[src/rtl/fetch_unit.sv]
// Instruction fetch unit: PC register, imem request handshake and branch/jump next-PC selection.
// Optional macro IMEM_TIMEOUT_EN adds a 16-cycle ack timeout with a sticky fetch_err and an ERR state.
module fetch_unit #(
  parameter logic [31:0] RESET_PC = 32'h0000_0000
) (
  input  logic        clk,
  input  logic        rst_n,
  output logic        imem_req,
  output logic [31:0] imem_addr,
  input  logic        imem_ack,
  input  logic [31:0] imem_rdata,
  output logic [31:0] instr,
  output logic [5:0]  op,
  output logic        instr_valid,
  output logic [31:0] pc_plus4,
  input  logic        stall,
  input  logic        branch,
  input  logic        branch_ne,
  input  logic        jump,
  input  logic        alu_zero,
  input  logic [31:0] branch_offset,
  input  logic [25:0] jump_target,
  output logic        fetch_err
);

  typedef enum logic [1:0] {
    S_REQ   = 2'd0,
    S_VALID = 2'd1
`ifdef IMEM_TIMEOUT_EN
    , S_ERR = 2'd2
`endif
  } state_t;

  state_t      state_q, state_d;
  logic [31:0] pc_q, pc_d;
  logic [31:0] instr_q, instr_d;
  logic        instr_valid_q, instr_valid_d;
  logic        taken_s;
  logic [31:0] next_pc_s;
`ifdef IMEM_TIMEOUT_EN
  logic [3:0]  cnt_q, cnt_d;
  logic        fetch_err_q, fetch_err_d;
`endif

  assign pc_plus4  = pc_q + 32'd4;
  assign imem_addr = pc_q;
  // The request is masked while reset is asserted so the abandoned fetch never reaches memory.
  assign imem_req    = rst_n & (state_q == S_REQ);
  assign instr       = instr_q;
  assign op          = instr_q[31:26];
  assign instr_valid = instr_valid_q;
`ifdef IMEM_TIMEOUT_EN
  assign fetch_err = fetch_err_q;
`else
  assign fetch_err = 1'b0;
`endif

  // Next-PC selection: jump beats a taken branch, which beats sequential flow.
  always_comb begin
    taken_s = (branch & alu_zero) | (branch_ne & ~alu_zero);
    if (jump) begin
      next_pc_s = {pc_plus4[31:28], jump_target, 2'b00};
    end else if (taken_s) begin
      next_pc_s = pc_plus4 + (branch_offset << 2);
    end else begin
      next_pc_s = pc_plus4;
    end
  end

  // FSM next-state and datapath update.
  always_comb begin
    state_d       = state_q;
    pc_d          = pc_q;
    instr_d       = instr_q;
    instr_valid_d = instr_valid_q;
`ifdef IMEM_TIMEOUT_EN
    cnt_d         = cnt_q;
    fetch_err_d   = fetch_err_q;
`endif
    case (state_q)
      S_REQ: begin
        if (imem_ack) begin
          instr_d       = imem_rdata;
          instr_valid_d = 1'b1;
          state_d       = S_VALID;
        end else begin
`ifdef IMEM_TIMEOUT_EN
          if (cnt_q == 4'd15) begin
            state_d     = S_ERR;
            fetch_err_d = 1'b1;
          end else begin
            cnt_d = cnt_q + 4'd1;
          end
`else
          state_d = S_REQ;
`endif
        end
      end
      S_VALID: begin
        if (!stall) begin
          pc_d          = next_pc_s & 32'hFFFF_FFFC;
          instr_valid_d = 1'b0;
          state_d       = S_REQ;
`ifdef IMEM_TIMEOUT_EN
          cnt_d         = 4'd0;
`endif
        end else begin
          state_d = S_VALID;
        end
      end
`ifdef IMEM_TIMEOUT_EN
      S_ERR: begin
        state_d       = S_ERR;
        instr_valid_d = 1'b0;
      end
`endif
      default: begin
        state_d       = S_REQ;
        instr_valid_d = 1'b0;
      end
    endcase
  end

  // State registers with asynchronous reset.
  always_ff @(posedge clk or negedge rst_n) begin
    if (!rst_n) begin
      state_q       <= S_REQ;
      pc_q          <= RESET_PC & 32'hFFFF_FFFC;
      instr_q       <= 32'h0000_0000;
      instr_valid_q <= 1'b0;
`ifdef IMEM_TIMEOUT_EN
      cnt_q         <= 4'd0;
      fetch_err_q   <= 1'b0;
`endif
    end else begin
      state_q       <= state_d;
      pc_q          <= pc_d;
      instr_q       <= instr_d;
      instr_valid_q <= instr_valid_d;
`ifdef IMEM_TIMEOUT_EN
      cnt_q         <= cnt_d;
      fetch_err_q   <= fetch_err_d;
`endif
    end
  end

endmodule

[config.mk]
export PLATFORM = ihp-sg13g2
export DESIGN_NAME = fetch_unit
export DESIGN_NICKNAME = d
export VERILOG_FILES = /design/src/rtl/fetch_unit.sv
export SDC_FILE = /design/constraint.sdc
export NUM_CORES = 1
export LEC_CHECK = 0
export BUFFER_PORTS_ARGS = -buffer_cell sg13g2_buf_4
export CAP_MARGIN = 15
export CORE_ASPECT_RATIO = 2
export CORE_UTILIZATION = 51
export CTS_BUF_LIST = sg13g2_buf_2 sg13g2_buf_4 sg13g2_buf_8
export DETAILED_ROUTE_END_ITERATION = 8
export MAX_ROUTING_LAYER = Metal4
export PLACE_DENSITY = 0.88
export SYNTH_ARGS = -nofsm -noshare
export SYNTH_HDL_FRONTEND = slang
export SYNTH_SLANG_ARGS = --single-unit
[constraint.sdc]
create_clock -name clk -period 3.5 [get_ports clk]
set_input_delay 0.525 -clock clk [delete_from_list [all_inputs] [get_ports clk]]
set_output_delay 0.525 -clock clk [all_outputs]
set_load 0.01 [all_outputs]
==> flow_summary_export.csv <==
group,metric,value,unit
route,drt_first_pass_iters,5,
yosys,syn_inst,858,
route,num_vias,7087,
timing,drv_fanout,1,
yosys,synthXorXnorAreaFrac,8.70,%
critical_path,crit_top_cell,"a221oi_1",
global_route,grt_start_max_net_pins,17,
die,coreArea,21900,um2
placement,pre_cts_slack,-0.147,ns
critical_path,cp.arrival,3.53,ns
run_status,status,"finished, violations left",
cts,numClockSinks,64,
critical_path,cp-end-kind,"flip-flop",
critical_path,cp_max_fo,4,
route,drtIter0Drc,746,
critical_path,startpoint_type,"input pin",
critical_path,cp_cell_sequence,"buf_4 > o21ai_1 > a221oi_1 > a21o_1 > nand3_1 > a221oi_1 > buf_2 > a221oi_1 > nor4_1 > a221oi_1 > a221oi_1 > buf_2 > nand2_2 > a21o_1 > a221oi_1 > buf_2 > o21ai_1 > and4_1 > a221oi_1 > mux2_1 > a221oi_1",
finish,syn_to_final_growth,27.7,%
yosys,syn_avg_cell_area,13.2,um2
die,dieHeight,246,um
worst_hold_path,hold_start,"instr[25]$_DFFE_PN0P_",
critical_path,crit_buf_inv,4,
critical_path,slowest_delay,0.24,ns
route,wl_per_cell,27.7,um
yosys,synth_compound_area_share,21.3,%
cts,cts_root_buffer,"buf_8",
worst_hold_path,worstHoldPathType,"reg -> reg",
yosys,netlist_area,11300,um2
run,maxCapViolCount,0,
critical_path,cp_top_family,"compound AO/OA/AOI/OAI gates",
power,powerDensity,306,nW/um2
finish,drive_gt1_share,22.2,%
critical_path,path_class,"in -> reg",
power,leakagePower,564,nW
finish,nets,1192,
critical_path,r2r-start,"imem_addr[4]$_DFFE_PN0P_",
placement,globalplace.congestion,0.669,
run_status,violations,"fanout limit",
timing,slew_violations,0,
cts,clk_pin_slew_worst_paths,0.03,ns
placement,dp_hpwl,25100,um
cts,tritoncts,"built",
global_route,overflow,0,
yosys,yosysWarnings,1,
yosys,synthSimpleGateAreaFrac,22.7,%
yosys,synthFlopType,"dfrbpq_1",
timing,rsz0062_at_grt,"yes",
timing,timing.slew.headroom,83.1,%
finish,layout_commonest_cell,"buf_4",
yosys,synthMuxAreaShare,7.38,%
yosys,yosysUniqueCellTypes,38,
die,io_pins,203,
timing,finalHoldViolations,0,
timing,fin_crit,3.45,ns
global_route,first_global_vias,6448,
timing,fin_ws,0.0549,ns
yosys,ys_ff_latch,64,
finish,fin_cells,1092,
die,rows,55,
cts,clock_path_buffers,2,
cts,holdBufCountCts,0,
cts,cts_buffers,17,
route,wl,30200,um
critical_path,crit_start,"branch_offset[0]",
timing,period_share,98.4,%
cts,clk_latency,0.22,ns
yosys,synth_comb_area_leader,"simple AND/OR/NAND/NOR gates",
critical_path,slowest_stage,"a221oi_1",
timing,fin_setup_tns,0,ns
die,dieArea,34500,um2
global_route,grt_pass1_wl,45500,um
power,power,4.44,mW
finish,antenna-diode-count,0,
finish,finalInstanceArea,14500,um2
placement,placed_cells,1061,
cts,cts_htree_levels,4,
placement,port_buffers,195,
die,taps,0,
critical_path,critPathRequiredTime,3.59,ns
route,via_per_inst,6.49,
timing,fmax,0.290,GHz
timing,tightest_slew,0.423,ns
die,die_x,140,um
placement,placed_area,13900,um2
global_route,antenna_found_initial,0,
die,initial_utilization,51.9,%
timing,skew,0.00390,ns
route,antenna_left,0,
power,irDropWorstVdd,0.00770,V
yosys,yosysSeqAreaShare,27.6,%
timing,finalSetupViolations,0,
global_route,grtUsageTotal,16.1,%
route,route.detailed.drc,0,
finish,mostFrequentLayoutCells,"buf_4, buf_1, o21ai_1",
final cells by class:
class                           instances  area [um2]
Clock buffer                           17         401
Fill cell                            1134        7380
Inverter                               55         299
Multi-Input combinational cell        632        6850
Sequential cell                        64        3140
Tie cell                                5        36.3
Timing Repair Buffer                  319        3750
stage by stage:
stage | hold WS, ns | util [%]
floorplan | 0.315 | -
global route | 0.331 | 66.3
CTS | 0.324 | 65.6
detailed placement | 0.313 | 63.7
global placement | 0.313 | 63.7
finish | 0.322 | 66.3
repair_timing:
action                                  CTS  global route
resized for setup                         0            10
setup buffers                             0            14
endpoints found under the setup margin    0            10
sequential cells by signal, indices dropped and copies added (netlist names):
register / flops
instr_valid: 1
instr: 32
state_q: 1
imem_addr: 30
report_power, final:
| part | total (mW) | internal (mW) | switching (mW) |
|---|---|---|---|
| sequential | 1.47 | 1.30 | 0.170 |
| clock | 0.559 | 0.352 | 0.207 |
| combinational | 2.41 | 1.18 | 1.23 |
logic make-up (layout without fill, tap and decap cells):
group / after synthesis / count (layout)
AO/OA/AOI/OAI: 233 / 233
flip-flops: 64 / 64
other: 1 / 5
buffers and inverters: 161 / 391
AND/OR/NAND/NOR: 286 / 286
XOR/XNOR: 68 / 68
multiplexers: 45 / 45
Yosys cell counts, types with 4 or more instances:
cell type  instances  area share, %
and4_1             7           0.90
nor2b_1            9           0.72
buf_2             16            1.3
a21o_1            23            2.6
nand3_1           25            2.0
and3_1            13            1.5
xnor2_1           61            7.8
nand2b_1           8           0.64
xor2_1             7           0.90
a221oi_1          27            3.5
nand2_1           70            4.5
buf_1             70            4.5
nor2_1            64            4.1
inv_1             55            2.6
a21oi_1           61            4.9
buf_8              8            1.7
nand4_1           17            1.6
a22oi_1           40            3.8
mux2_1            44            7.0
nand3b_1           4           0.45
nor3_1            26            2.1
dfrbpq_1          64             28
o21ai_1           81            6.5
and2_1            13            1.0
buf_4             10            1.3
nor4_1             6           0.58
or2_1              9           0.72
worst reg2reg max path: cells and delay by family, from the launching register on:
kind,cells,stage delay (ns)
AO/OA/AOI/OAI,12,1.77
buffers and inverters,4,0.57
AND/OR/NAND/NOR,4,0.49
flip-flops,1,0.22
multiplexers,1,0.20
final timing paths:
check                                       endpoint  slack [ns]  depth (start not counted)
max reg2reg                imem_addr[22]$_DFFE_PN0P_        0.10                         21
max                        imem_addr[22]$_DFFE_PN0P_        0.05                         21
max in group asynchronous      instr[13]$_DFFE_PN0P_        1.99                          5
min reg2reg                    instr[25]$_DFFE_PN0P_        0.32                          1
min                            instr[25]$_DFFE_PN0P_        0.32                          1
min in group asynchronous      instr[27]$_DFFE_PN0P_        0.71                          2
layer usage:
layer	vias to the layer above	track usage (%)	routed length (um)
Metal1	3489	-	-
Metal2	3256	32.2	16000
Metal3	342	15.5	12100
Metal4	0	0.653	2190
Metal5	-	-	0
Note: power is estimated with default switching activity, not from simulation.
